**src/rtl/johnson_decoder_if.sv**
```systemverilog
// Bus bundle between a Johnson-code source (master) and johnson_decoder (slave).
interface johnson_decoder_if #(
  parameter int unsigned WIDTH = 4,
  parameter int unsigned IDX_W = 3
);
  logic [WIDTH-1:0] code_in;
  logic             code_valid;
  logic [IDX_W-1:0] index;
  logic             index_valid;
  logic             illegal_code;
  logic             seq_error;
  logic             locked;
  logic [7:0]       err_count;

  modport master (
    output code_in, code_valid,
    input  index, index_valid, illegal_code, seq_error, locked, err_count
  );

  modport slave (
    input  code_in, code_valid,
    output index, index_valid, illegal_code, seq_error, locked, err_count
  );
endinterface

```
**src/rtl/johnson_decoder.sv**
```systemverilog
// Johnson-code receive decoder: 2-stage pipeline, legality/step checks and lock FSM.
// Optional saturating total-error counter built when JOHNSON_DECODER_ERR_COUNT_EN is defined.
module johnson_decoder #(
  parameter int unsigned WIDTH      = 4,
  parameter int unsigned IDX_W      = 3,
  parameter int unsigned LOCK_COUNT = 4,
  parameter int unsigned MAX_ERRS   = 2,
  parameter int unsigned ALLOW_HOLD = 1
) (
  input logic              clk,
  input logic              reset,
  johnson_decoder_if.slave bus
);
  localparam int unsigned SEQ_LEN = 2 * WIDTH;
  localparam logic [3:0]  LOCK_N  = 4'(LOCK_COUNT);
  localparam logic [3:0]  ERRS_N  = 4'(MAX_ERRS);

  typedef enum logic [1:0] {
    UNLOCKED = 2'd0,
    ACQUIRE  = 2'd1,
    LOCKED   = 2'd2
  } state_e;

  logic [WIDTH-1:0] code_q;
  logic             vld_q;
  state_e           state_q;
  logic [IDX_W-1:0] ref_q;
  logic [IDX_W-1:0] index_q;
  logic [3:0]       good_cnt_q;
  logic [3:0]       err_run_q;
  logic             index_valid_q;
  logic             illegal_q;
  logic             seq_err_q;
  logic             locked_q;

  logic [IDX_W:0]   trans;
  logic [IDX_W:0]   ones;
  logic [IDX_W-1:0] dec_idx;
  logic [IDX_W-1:0] ref_inc;
  logic             legal;
  logic             step_ok;
  logic             bad_code;
  logic             bad_step;
  logic             good_step;

  always_comb begin
    trans = '0;
    ones  = '0;
    for (int unsigned i = 0; i + 1 < WIDTH; i++) begin
      if (code_q[i] != code_q[i+1]) trans = trans + 1'b1;
    end
    for (int unsigned i = 0; i < WIDTH; i++) begin
      ones = ones + {{IDX_W{1'b0}}, code_q[i]};
    end
    legal = (trans <= (IDX_W+1)'(1));
    // Rising half of the ring (LSB set, or all zeros) counts ones; falling half counts back from 2*WIDTH.
    if (code_q[0] || (code_q == '0)) dec_idx = ones[IDX_W-1:0];
    else                             dec_idx = IDX_W'(SEQ_LEN - 32'(ones));
    ref_inc   = (32'(ref_q) == SEQ_LEN - 1) ? '0 : ref_q + 1'b1;
    step_ok   = (dec_idx == ref_inc) || ((ALLOW_HOLD != 0) && (dec_idx == ref_q));
    bad_code  = vld_q && !legal;
    bad_step  = vld_q && legal && (state_q != UNLOCKED) && !step_ok;
    good_step = vld_q && legal && !bad_step;
  end

  always_ff @(posedge clk) begin
    if (reset) begin
      code_q        <= '0;
      vld_q         <= 1'b0;
      state_q       <= UNLOCKED;
      ref_q         <= '0;
      index_q       <= '0;
      good_cnt_q    <= '0;
      err_run_q     <= '0;
      index_valid_q <= 1'b0;
      illegal_q     <= 1'b0;
      seq_err_q     <= 1'b0;
      locked_q      <= 1'b0;
    end else begin
      code_q        <= bus.code_in;
      vld_q         <= bus.code_valid;
      index_valid_q <= vld_q && legal;
      illegal_q     <= bad_code;
      seq_err_q     <= bad_step;
      if (vld_q && legal) begin
        index_q <= dec_idx;
        ref_q   <= dec_idx;
      end
      unique case (state_q)
        UNLOCKED: begin
          if (good_step) begin
            good_cnt_q <= 4'd1;
            if (LOCK_N == 4'd1) begin
              state_q  <= LOCKED;
              locked_q <= 1'b1;
            end else begin
              state_q  <= ACQUIRE;
            end
          end
        end
        ACQUIRE: begin
          if (bad_code) begin
            state_q    <= UNLOCKED;
            good_cnt_q <= '0;
          end else if (bad_step) begin
            good_cnt_q <= 4'd1;
          end else if (good_step) begin
            good_cnt_q <= good_cnt_q + 4'd1;
            if (4'(good_cnt_q + 4'd1) == LOCK_N) begin
              state_q  <= LOCKED;
              locked_q <= 1'b1;
            end
          end
        end
        LOCKED: begin
          if (bad_code || bad_step) begin
            if (4'(err_run_q + 4'd1) == ERRS_N) begin
              state_q    <= UNLOCKED;
              locked_q   <= 1'b0;
              err_run_q  <= '0;
              good_cnt_q <= '0;
            end else begin
              err_run_q  <= err_run_q + 4'd1;
            end
          end else if (good_step) begin
            err_run_q <= '0;
          end
        end
        default: begin
          state_q  <= UNLOCKED;
          locked_q <= 1'b0;
        end
      endcase
    end
  end

`ifdef JOHNSON_DECODER_ERR_COUNT_EN
  logic [7:0] err_cnt_q;

  always_ff @(posedge clk) begin
    if (reset) begin
      err_cnt_q <= '0;
    end else if ((bad_code || bad_step) && (err_cnt_q != '1)) begin
      err_cnt_q <= err_cnt_q + 8'd1;
    end
  end

  assign bus.err_count = err_cnt_q;
`else
  assign bus.err_count = '0;
`endif

  assign bus.index        = index_q;
  assign bus.index_valid  = index_valid_q;
  assign bus.illegal_code = illegal_q;
  assign bus.seq_error    = seq_err_q;
  assign bus.locked       = locked_q;
endmodule

```
**src/flat_wrapper.sv**
```systemverilog
// flat-port wrapper written by rule: the top's interface ports become plain ports
module johnson_decoder_flat 
#(
  parameter int unsigned WIDTH      = 4,
  parameter int unsigned IDX_W      = 3,
  parameter int unsigned LOCK_COUNT = 4,
  parameter int unsigned MAX_ERRS   = 2,
  parameter int unsigned ALLOW_HOLD = 1
)
  (clk, reset, bus_code_in, bus_code_valid, bus_index, bus_index_valid, bus_illegal_code, bus_seq_error, bus_locked, bus_err_count);
  johnson_decoder_if #(.WIDTH(WIDTH), .IDX_W(IDX_W)) bus_i ();
  input logic clk;
  input logic reset;
  input wire logic [$bits(bus_i.code_in)-1:0] bus_code_in;
  input wire logic [$bits(bus_i.code_valid)-1:0] bus_code_valid;
  output wire logic [$bits(bus_i.index)-1:0] bus_index;
  output wire logic [$bits(bus_i.index_valid)-1:0] bus_index_valid;
  output wire logic [$bits(bus_i.illegal_code)-1:0] bus_illegal_code;
  output wire logic [$bits(bus_i.seq_error)-1:0] bus_seq_error;
  output wire logic [$bits(bus_i.locked)-1:0] bus_locked;
  output wire logic [$bits(bus_i.err_count)-1:0] bus_err_count;
  assign bus_i.code_in = bus_code_in;
  assign bus_i.code_valid = bus_code_valid;
  assign bus_index = bus_i.index;
  assign bus_index_valid = bus_i.index_valid;
  assign bus_illegal_code = bus_i.illegal_code;
  assign bus_seq_error = bus_i.seq_error;
  assign bus_locked = bus_i.locked;
  assign bus_err_count = bus_i.err_count;
  johnson_decoder #(.WIDTH(WIDTH), .IDX_W(IDX_W), .LOCK_COUNT(LOCK_COUNT), .MAX_ERRS(MAX_ERRS), .ALLOW_HOLD(ALLOW_HOLD)) u_core (.clk(clk), .reset(reset), .bus(bus_i));
endmodule
```
**config.mk**
```make
export PLATFORM = asap7
export DESIGN_NAME = johnson_decoder_flat
export DESIGN_NICKNAME = d
export VERILOG_FILES = /design/src/rtl/johnson_decoder_if.sv /design/src/rtl/johnson_decoder.sv /design/src/flat_wrapper.sv
export SDC_FILE = /design/constraint.sdc
export NUM_CORES = 1
export LEC_CHECK = 0
export BUFFER_PORTS_ARGS = -buffer_cell BUFx4_ASAP7_75t_R
export CAP_MARGIN = 20
export CORE_ASPECT_RATIO = 1.25
export CORE_UTILIZATION = 53
export CORNER = BC
export DETAILED_ROUTE_END_ITERATION = 10
export PLACE_DENSITY = 0.83
export SYNTH_ARGS = -nofsm -noshare
export SYNTH_HDL_FRONTEND = slang
export SYNTH_SLANG_ARGS = --single-unit
```
**constraint.sdc**
```tcl
# times in ps, capacitances in fF
create_clock -name clk -period 250 [get_ports clk]
set_input_delay 12.5 -clock clk [delete_from_list [all_inputs] [get_ports clk]]
set_output_delay 12.5 -clock clk [all_outputs]
set_load 1 [all_outputs]
```
* Yosys cells after proc, flatten, opt, wreduce, memory -nomap -nowiden *
Cells that the tools add are included.

storage, ports and cells
  flip-flop bits (word level) = 22
  latch bits = 0
  bits in writable memories = 0
  memory bits (read-only) = 0
  input port bits = 7
  output and inout port bits = 15
  logic and storage cells = 92
  memories = 0

operators by class
  add/sub/neg operators = 9
  multipliers = 0
  div/mod/pow operators = 0
  $lt $le $gt $ge = 1
  equality and inequality tests = 21
  shift-type cells = 0
  muxes and demuxes = 30
  bitwise operators = 1
  reduce and logical (&&, ||, !) cells = 20

operators by type and width
  operator               number
  $mux W4                11
  $mux W2                7
  $add A4 B1 Y4 const B  3
  $pmux W4 S3            1
  $ne A2 B1 Y1 const B   5
  $mux W1                7
  $reduce_and A7 Y1      1
  $add A3 B1 Y3          2
  $eq A3 B3 Y1           2
  $mux W3                2
  $ne A3 B1 Y1 const B   2
  $pmux W2 S3            1
  $reduce_and A6 Y1      1
  $logic_and A1 B1 Y1    5
  $reduce_and A5 Y1      1
  $eq A4 B2 Y1 const B   1
  $eq A4 B3 Y1 const B   1
  $le A4 B1 Y1 const B   1
  $logic_not A4 Y1       1
  $ne A2 B2 Y1 const B   2
  $ne A4 B1 Y1 const B   1
  $reduce_bool A2 Y1     2
  $add A3 B1 Y3 const B  1
  $eq A3 B3 Y1 const B   1
  14 further kinds       20

* Depth between registers and ports, before layout *
Gate-level depths: netlist (run 1).

  word-level depth = 16
  mapped depth = 10
  mapped depth without buffers = 8

* Worst setup path before layout (run 1) *
OpenSTA, ideal clock, no wires.

  kind = register to register
  start point = reg u_core.code_q[1]
  end point = reg u_core.good_cnt_q[2]
  setup time = 10.1 ps
  arrival time = 245.0 ps
  required time = 239.9 ps
  path slack = -5.1 ps
  stages on the path, launching flop included = 10
  buffers on the path = 1
  clock period less this slack = 255.1 ps
  cell sequence = DFFHQNx1 > OR2x2 > OA211x2 > OR3x1 > BUFx6f > AO221x1 > AND2x4 > OA31x2 > AO32x1 > AO33x2

on the way
  word-level cells in the longest chain between the ends = 14
  elaborated cells on any way between the ends = 34

RTL lines
  element                                                 RTL line                text
  start, declared                                         johnson_decoder.sv:24   logic [WIDTH-1:0] code_q;
  start signal, assigned                                  johnson_decoder.sv:80   code_q <= bus.code_in;
  branches (longest 14 deep; another with $add A3 B1 Y3)  n/a
  end signal, assigned                                    johnson_decoder.sv:108  good_cnt_q <= good_cnt_q + 4'd1;
  end, declared                                           johnson_decoder.sv:29   logic [3:0] good_cnt_q;

Parallel ways; which one is timed is not known.
A chain may end at the register's enable or synchronous reset.

* Worst setup path in the final report (run 1) *
  start point = reg u_core.code_q[0]
  end point = reg u_core.err_run_q[1]

on the way
  word-level cells in the longest chain between the ends = 14
  elaborated cells on any way between the ends = 29

RTL lines
  element                                                 RTL line                text
  branches (longest 14 deep; another with $add A3 B1 Y3)  n/a
  end signal, assigned                                    johnson_decoder.sv:123  err_run_q <= err_run_q + 4'd1;
  end, declared                                           johnson_decoder.sv:30   logic [3:0] err_run_q;

Parallel ways; which one is timed is not known.

==> metrics.cfg, run 1 <==
[logic_synthesis]
synth_common_cells = INVx1 (23), DFFHQNx1 (22), BUFx2 (13)
yosys-top-cells-area = DFFHQNx1 (27%), OA211x2 (5.5%), AND2x2 (4.5%), AND3x1 (4.5%), NAND2x1 (4.5%)
synth_area_per_cell_um2 = 0.119
syn-cell-area_um2 = 23.5
synth_top_area_share_pct = 27.3
synth_cell_type_count = 36
synthArstFlopShare_pct = 0
synth_seq_cells = 22
synthFlopType = DFFHQNx1
synthCells = 198
yosys.area.top_type = DFFHQNx1
yosysSeqAreaShare_pct = 27.3
yosysMostFrequentCell = INVx1
yosys_warnings = 1

[cts]
clk_pin_slew_ps = 29
postCtsSetupBuffers = 0
numCtsBuffers = 3
cts_tree = done
cts_num_sinks = 22
clockBufferDepth = 2
clkLatencyLatePin_ps = 36
ctsHtreeMaxLevel = 1
cts-root-buf = BUFx2

[final_layout]
layout.nets = 240
area_delta_synth_final_pct = 19.5
finalCoreUtilization_pct = 65.5
antennaDiodeCount = 0
drive_gt1_share_pct = 45.7

[timing]
worst_slew_pin_slew_ps = 80.8
rsz0062_at_grt = true
clock.fmax_mhz = 3890
fin_crit_ps = 257
max_slew_margin_pct = 74.7
setup_viol = 3
hold_viol = 0
finalCritPeriodShare_pct = 103
drv_slew = 0
setup_ws_ps = -6.87
finalClockSkew_ps = 2.67

[placed_design]
gp_congestion = 0.490
hpwl_um = 333
dp_slack_ps = -7.96
io_buffers = 13

[floorplanning]
die_w_um = 7.96
core.rowCount = 27
start_util_pct = 54.8
die_area_um2 = 75.2
io_pins = 22
core_area_um2 = 42.9
die_y_um = 9.45

[drt]
num_vias = 1769
drc = 0
via_per_inst = 6.19
dr.pass1.iters = 2
routed_wl_um = 414
dr.first_iter.drc_count = 29
wl_per_cell_um = 1.45
ant_nets = 0

[grt]
gr-usage-all-layers_pct = 7.17
grt_pass1_vias = 1746
gr-total-overflow = 0
grt_max_degree = 19
grt_pass1_wl_um = 699

[outcome]
status = finished with violations
violations = setup timing

[critical_path]
cpPeakStageDelay_ps = 48
path_cells = BUFx3 > NAND2x1 > OA211x2 > OR5x1 > OA33x2 > AND3x1 > OR2x2 > OR5x1 > OAI22x1
worstSetupStartpointType = flip-flop
crit_path_end_kind = flip-flop
crit_family = simple AND/OR/NAND/NOR gates
critPathMaxFanout = 7
timing_worst_setup_path_type = reg2reg
cp.buffers_inverters = 1
cpMostUsedCell = OR5x1
cp_slowest_cell = DFFHQNx1
cp.required_ps = 277
cp.arrival_ps = 284

[worst_hold_path]
hold_class = in2reg

[power]
peakVddDrop_mv = 5.26
p_leak_nw = 18.8
powerDensity_nw_per_um2 = 11200

[job]
cap_violations = 0

## metrics by stage
step	hold slack (ps)	setup TNS, ps	cell area [um^2]	cells	total power [mW]
3_3_place_gp	32.0	-11.5	27.2	276	0.245
4_1_cts	2.22	-9.35	27.9	286	0.312
6_report	2.38	-13.0	28.1	286	0.313
5_1_grt	1.15	-38.8	28.1	286	0.321
2_1_floorplan	14.7	-3.18	23.9	205	0.227
3_5_place_dp	32.1	-18.2	27.2	276	0.246
## state kept, by name (all words and copies together), names as in the netlist
register	count
u_core.err_run_q	4
u_core.bus.illegal_code	1
u_core.good_cnt_q	4
u_core.ref_q	3
u_core.bus.locked	1
u_core.state_q	2
u_core.bus.seq_error	1
u_core.code_q	4
u_core.vld_q	1
u_core.bus.index_valid	1
## worst reg2reg max path, delay by kind of cell, from the launching register on
kind / cells / stage delay (ps)
simple gates: 5 / 110
compound gates: 3 / 69
flops: 1 / 48
buf+inv: 1 / 21
## what timing repair did
action                                 in CTS  in global routing
hold buffers                                6                  0
resized for setup                           0                  2
endpoints found under the hold margin       9                  0
gates cloned                                0                  0
setup endpoints to repair                   3                  7
pin swaps                                   1                  1
## where the power goes
part           switching, mW  total (mW)  internal [mW]
combinational         0.0481       0.102         0.0534
clock                 0.0429      0.0689         0.0260
sequential           0.00550       0.143          0.137
## layout by cell type (no fill, tap or decap), drive strengths merged, types with 2 or more instances in the layout
| master | n |
|---|---|
| BUF | 45 |
| INV | 24 |
| DFFHQN | 22 |
| AND2 | 13 |
| AND3 | 12 |
| NAND2 | 12 |
| NOR2 | 11 |
| OA211 | 11 |
| OA21 | 10 |
| OR3 | 10 |
| OR2 | 9 |
| TIELO | 8 |
| AO21 | 7 |
| XOR2 | 5 |
| OA31 | 4 |
| AO32 | 4 |
| AND4 | 3 |
| OR5 | 3 |
| AOI21 | 3 |
| XNOR2 | 3 |
| AO221 | 2 |
| OA22 | 2 |
| AO33 | 2 |
## logic make-up (layout without fill, tap and decap cells)
group                     after synthesis  after routing  synth area share, %
and+or+nand+nor                        75             75                 29.1
buffers and inverters                  42             69                 11.2
DFF                                    22             22                 27.3
other                                   1              8                0.186
AOI/OAI and AO/OA                      50             50                 26.7
xor gates and xnor gates                8              8                 5.52
## routing by layer
| metal | vias to the layer above | wire length [um] | GRT usage [%] |
|---|---|---|---|
| M6 | 0 | 0 | 0 |
| M7 | - | 0 | 0 |
| M4 | 13 | 28 | 1.96 |
| M3 | 73 | 236 | 17.1 |
| M5 | 0 | 12 | 2.44 |
| M1 | 741 | - | - |
| M2 | 942 | 136 | 12.6 |
## final timing paths
| kind | slack [ps] | endpoint | cells after the start | startpoint |
|---|---|---|---|---|
| setup / recovery | -7 | u_core.err_run_q[1] | 9 | u_core.code_q[0] |
| hold / removal | 2 | u_core.vld_q | 3 | bus_code_valid |
| setup reg to reg | -7 | u_core.err_run_q[1] | 9 | u_core.code_q[0] |
| hold reg to reg | 50 | u_core.err_run_q[1] | 2 | u_core.err_run_q[0] |
## cell type report
class	count	area (um^2)
multi-input cells	133	14.6
fillers	234	14.8
tie cells	8	0.350
clock buffers	4	0.335
inverters	24	1.11
flip-flops and latches	22	6.42
repair buffers	41	3.75
well taps	54	1.57
No activity file was read; power rests on OpenSTA's default activity.
==> inputs of run 2 (changes only) <==
- CORE_ASPECT_RATIO: 1.25 -> 0.9
==> metrics.cfg, run 2 (synthesized netlist as in run 1, its figures left out) <==
[drt]
m4_length_um = 39
routed_wl_um = 418
wl_per_cell_um = 1.51
dr.first_iter.drc_count = 19
dr.pass1.iters = 4
drc = 0
wl_m3_um = 214
via_per_inst = 6.46
num_vias = 1789
ant_nets = 0
m2_length_um = 154

[power]
peakVddDrop_mv = 3.25
powerDensity_nw_per_um2 = 11100
p_leak_nw = 18.7
total_power_mw = 0.308

[cts]
clockBufferDepth = 2
clk_pin_slew_ps = 30
cts_tree = done
cts_num_sinks = 22
ctsHtreeMaxLevel = 1
cts-root-buf = BUFx2
numCtsBuffers = 3
clkLatencyLatePin_ps = 37

[timing]
whs_ps = 2.43
fin_crit_ps = 256
finalClockSkew_ps = 3.59
worst_slew_pin_slew_ps = 81.5
max_slew_margin_pct = 74.5
drv_slew = 0
hold_viol = 0
setup_viol = 4
setup_ws_ps = -5.67
clock.fmax_mhz = 3910
tns_ps = -12.1
rsz0062_at_grt = true
finalCritPeriodShare_pct = 102

[final_layout]
antennaDiodeCount = 0
drive_gt1_share_pct = 45.0
layout.nets = 239
final_cells = 277
reg_top3 = u_core.code_q: 4 flops, u_core.err_run_q: 4 flops, u_core.good_cnt_q: 4 flops
area_delta_synth_final_pct = 18.0
layout_commonest_cell = INVx1
finalCoreUtilization_pct = 64.2
final_cell_mix = INVx1 (23), DFFHQNx1 (22), BUFx3 (17), BUFx4 (13)

[outcome]
status = finished with violations
violations = setup timing

[critical_path]
cp.buffers_inverters = 1
cp.required_ps = 276
crit_path_end_kind = flip-flop
critPathMaxFanout = 7
cpPeakStageDelay_ps = 50
cp.arrival_ps = 282
cp_slowest_cell = DFFHQNx1
path_cells = BUFx6f > NAND2x1 > OA211x2 > OR5x1 > OA33x2 > AND3x1 > OR2x2 > OR5x1 > OAI22x1
cpMostUsedCell = OR5x1
worstSetupStartpointType = flip-flop
timing_worst_setup_path_type = reg2reg
crit_family = simple AND/OR/NAND/NOR gates

[grt]
gr-usage-all-layers_pct = 7.39
grt_pass1_vias = 1669
gr-total-overflow = 0
use_m3_pct = 16.2
gr-usage-m2_pct = 14.6
grt_max_degree = 19
use_m4_pct = 2.88
grt_pass1_wl_um = 706
top_usage_layer = M3

[floorplanning]
core.rowCount = 23
die_w_um = 9.02
io_pins = 22
start_util_pct = 54.4
core_area_um2 = 43.3
die_area_um2 = 75.0
die_y_um = 8.32

[job]
cap_violations = 0

[placed_design]
placed_cells = 265
hpwl_um = 320
io_buffers = 13
gp_congestion = 0.525

[worst_hold_path]
hold_class = in2reg

==> run 2: tightest hold or removal path, cell delays in order <==
cell,delay (ps)
BUFx2,11
BUFx4,17
AND2x2,13
==> run 2: power by group <==
group,internal (mW),switching (mW)
Clock,0.0188,0.0440
Sequential,0.137,0.00540
Combinational,0.0539,0.0481
Total,0.210,0.0975
==> run 2: timing repair <==
action,4_1_cts,5_1_grt
hold endpoints to repair,9,0
setup buffers,2,0
setup endpoints to repair,3,7
hold buffers,6,0
pin swaps,5,3
gates resized for setup,0,1
==> run 2: cell type report <==
cell class	instances	area [um^2]
multi-input combinational	133	14.4
tap	46	1.34
clock buffer	3	0.219
fill	231	15.5
sequential	22	6.42
timing repair buffer	40	3.83
tie	8	0.350
inverter	24	1.11
clock inverter	1	0.0729
==> run 2: per-layer routing <==
metal	share of wire (%)	vias to the layer above
M1	-	739
M2	37	948
M3	51	89
M4	9.3	13
M5	2.2	0
M6	0	0
M7	0	-
==> run 2: worst paths after layout <==
path | slack (ps) | cells past startpoint | to | from
worst max-delay path | -6 | 9 | u_core.err_run_q[1] | u_core.code_q[0]
worst min-delay path | 2 | 3 | u_core.code_q[0] | bus_code_in[0]
worst max register to register | -6 | 9 | u_core.err_run_q[1] | u_core.code_q[0]
worst min register to register | 49 | 2 | u_core.err_run_q[1] | u_core.err_run_q[0]
==> run 2: stage by stage <==
step                      cell area, um^2  worst slack [ps]
after CTS                            27.7             -5.13
after detailed placement             26.7             -6.25
after floorplan                      23.9             -1.91
final                                27.8             -5.67
after global routing                 27.8             -12.3
after global placement               26.7             -4.37
==> inputs of run 3 (changes only) <==
--- a/config.mk
+++ b/config.mk
@@ -13,4 +13,5 @@
 export DETAILED_ROUTE_END_ITERATION = 10
 export PLACE_DENSITY = 0.83
+export REMOVE_ABC_BUFFERS = 1
 export SYNTH_ARGS = -nofsm -noshare
 export SYNTH_HDL_FRONTEND = slang
==> constraint.sdc (replaced) <==
# times in ps, capacitances in fF
create_clock -name clk -period 250 [get_ports clk]
set_input_delay 50 -clock clk [delete_from_list [all_inputs] [get_ports clk]]
set_output_delay 50 -clock clk [all_outputs]
set_load 1 [all_outputs]
==> metrics.cfg, run 3 (synthesized netlist as in run 1, its figures left out) <==
[cts]
clockBufferDepth = 2
clkLatencyLatePin_ps = 37
ctsHoldBuffers = 0
clk_pin_slew_ps = 30
cts-root-buf = BUFx2
cts_tree = done
post_cts_resized = 0
ctsHtreeMaxLevel = 1
numCtsBuffers = 3
cts_num_sinks = 22

[floorplanning]
start_util_pct = 54.4
core.rowCount = 23
die_area_um2 = 75.0
die_y_um = 8.32
core_area_um2 = 43.3
io_pins = 22
die_w_um = 9.02

[critical_path]
timing_worst_setup_path_type = reg2reg
cp.arrival_ps = 281
crit_path_end_kind = flip-flop
critPathMaxFanout = 7
cpPeakStageDelay_ps = 50
cpMostUsedCell = OR5x1
cp.required_ps = 277
cp_slowest_cell = DFFHQNx1
path_cells = BUFx6f > NAND2x1 > OA211x2 > OR5x1 > OA33x2 > AND3x1 > OR2x2 > OR5x1 > OAI22x1
worstSetupStartpointType = flip-flop
cp.buffers_inverters = 1
crit_family = simple AND/OR/NAND/NOR gates

[timing]
tns_ps = -9.69
worst_slew_pin_slew_ps = 80.7
finalClockSkew_ps = 3.89
setup_viol = 3
clock.fmax_mhz = 3930
whs_ps = 27.1
finalCritPeriodShare_pct = 102
rsz0062_at_grt = true
fin_crit_ps = 254
hold_viol = 0
max_slew_margin_pct = 74.8
drv_slew = 0
setup_ws_ps = -4.43

[outcome]
violations = setup timing
status = finished with violations

[power]
p_leak_nw = 18.2
peakVddDrop_mv = 3.42
powerDensity_nw_per_um2 = 11200
total_power_mw = 0.305

[final_layout]
layout.nets = 234
layout_commonest_cell = INVx1
area_delta_synth_final_pct = 16.1
finalCoreUtilization_pct = 63.1
reg_top3 = u_core.code_q: 4 flops, u_core.err_run_q: 4 flops, u_core.good_cnt_q: 4 flops
antennaDiodeCount = 0
fin_area_um2 = 27.3
final_cells = 272
drive_gt1_share_pct = 43.8
final_cell_mix = INVx1 (23), DFFHQNx1 (22), BUFx3 (20), BUFx4 (13)

[grt]
grt_pass1_vias = 1735
gr-total-overflow = 0
grt_max_degree = 19
gr-usage-all-layers_pct = 7.17
grt_pass1_wl_um = 701

[drt]
dr.first_iter.drc_count = 47
drc = 0
wl_per_cell_um = 1.48
routed_wl_um = 403
via_per_inst = 6.57
num_vias = 1787
dr.pass1.iters = 4
ant_nets = 0

[placed_design]
placed_cells = 267
dp_slack_ps = -8.45
place_area_um2 = 26.9
hpwl_um = 325
io_buffers = 13
gp_congestion = 0.529

[job]
cap_violations = 0

[worst_hold_path]
hold_class = in2reg

[run 3: cell count changes in the layout (fill, tap and decap cells not counted)]
cell    change
BUFx2       -6
BUFx3       +3
BUFx6f      -2
[run 3: layer usage]
layer	wire length [um]	up-vias	global-route usage, %
M7	0	-	0
M6	0	0	0
M5	8	0	1.35
M4	42	17	2.94
M3	208	105	16.2
M2	144	935	14.0
M1	-	730	-
[run 3: path summary, 6_finish.rpt]
check	startpoint	endpoint	slack [ps]	depth (start not counted)
setup reg to reg	u_core.code_q[0]	u_core.err_run_q[1]	-4	9
hold / removal	reset	u_core.err_run_q[1]	27	2
hold reg to reg	u_core.err_run_q[0]	u_core.err_run_q[1]	48	2
setup / recovery	u_core.code_q[0]	u_core.err_run_q[1]	-4	9
[run 3: power by group]
part,total [mW],internal (mW),leakage [nW],switching [mW]
Sequential,0.143,0.137,3.59,0.00538
Clock,0.0627,0.0187,0.179,0.0440
Combinational,0.0994,0.0518,14.5,0.0476
[run 3: timing repair]
item / 4_1_cts / 5_1_grt
pin swaps: 11 / 5
endpoints found under the setup margin: 4 / 6
setup buffers: 2 / 0
[run 3: area by class of cell]
| type | instances | area, um^2 |
|---|---|---|
| repair buffers | 35 | 3.37 |
| flip-flops and latches | 22 | 6.42 |
| inverters | 24 | 1.11 |
| multi-input cells | 133 | 14.4 |
| well taps | 46 | 1.34 |
| tie cells | 8 | 0.350 |
| clock inverters | 1 | 0.0729 |
| clock buffers | 3 | 0.219 |
| fillers | 233 | 16.0 |
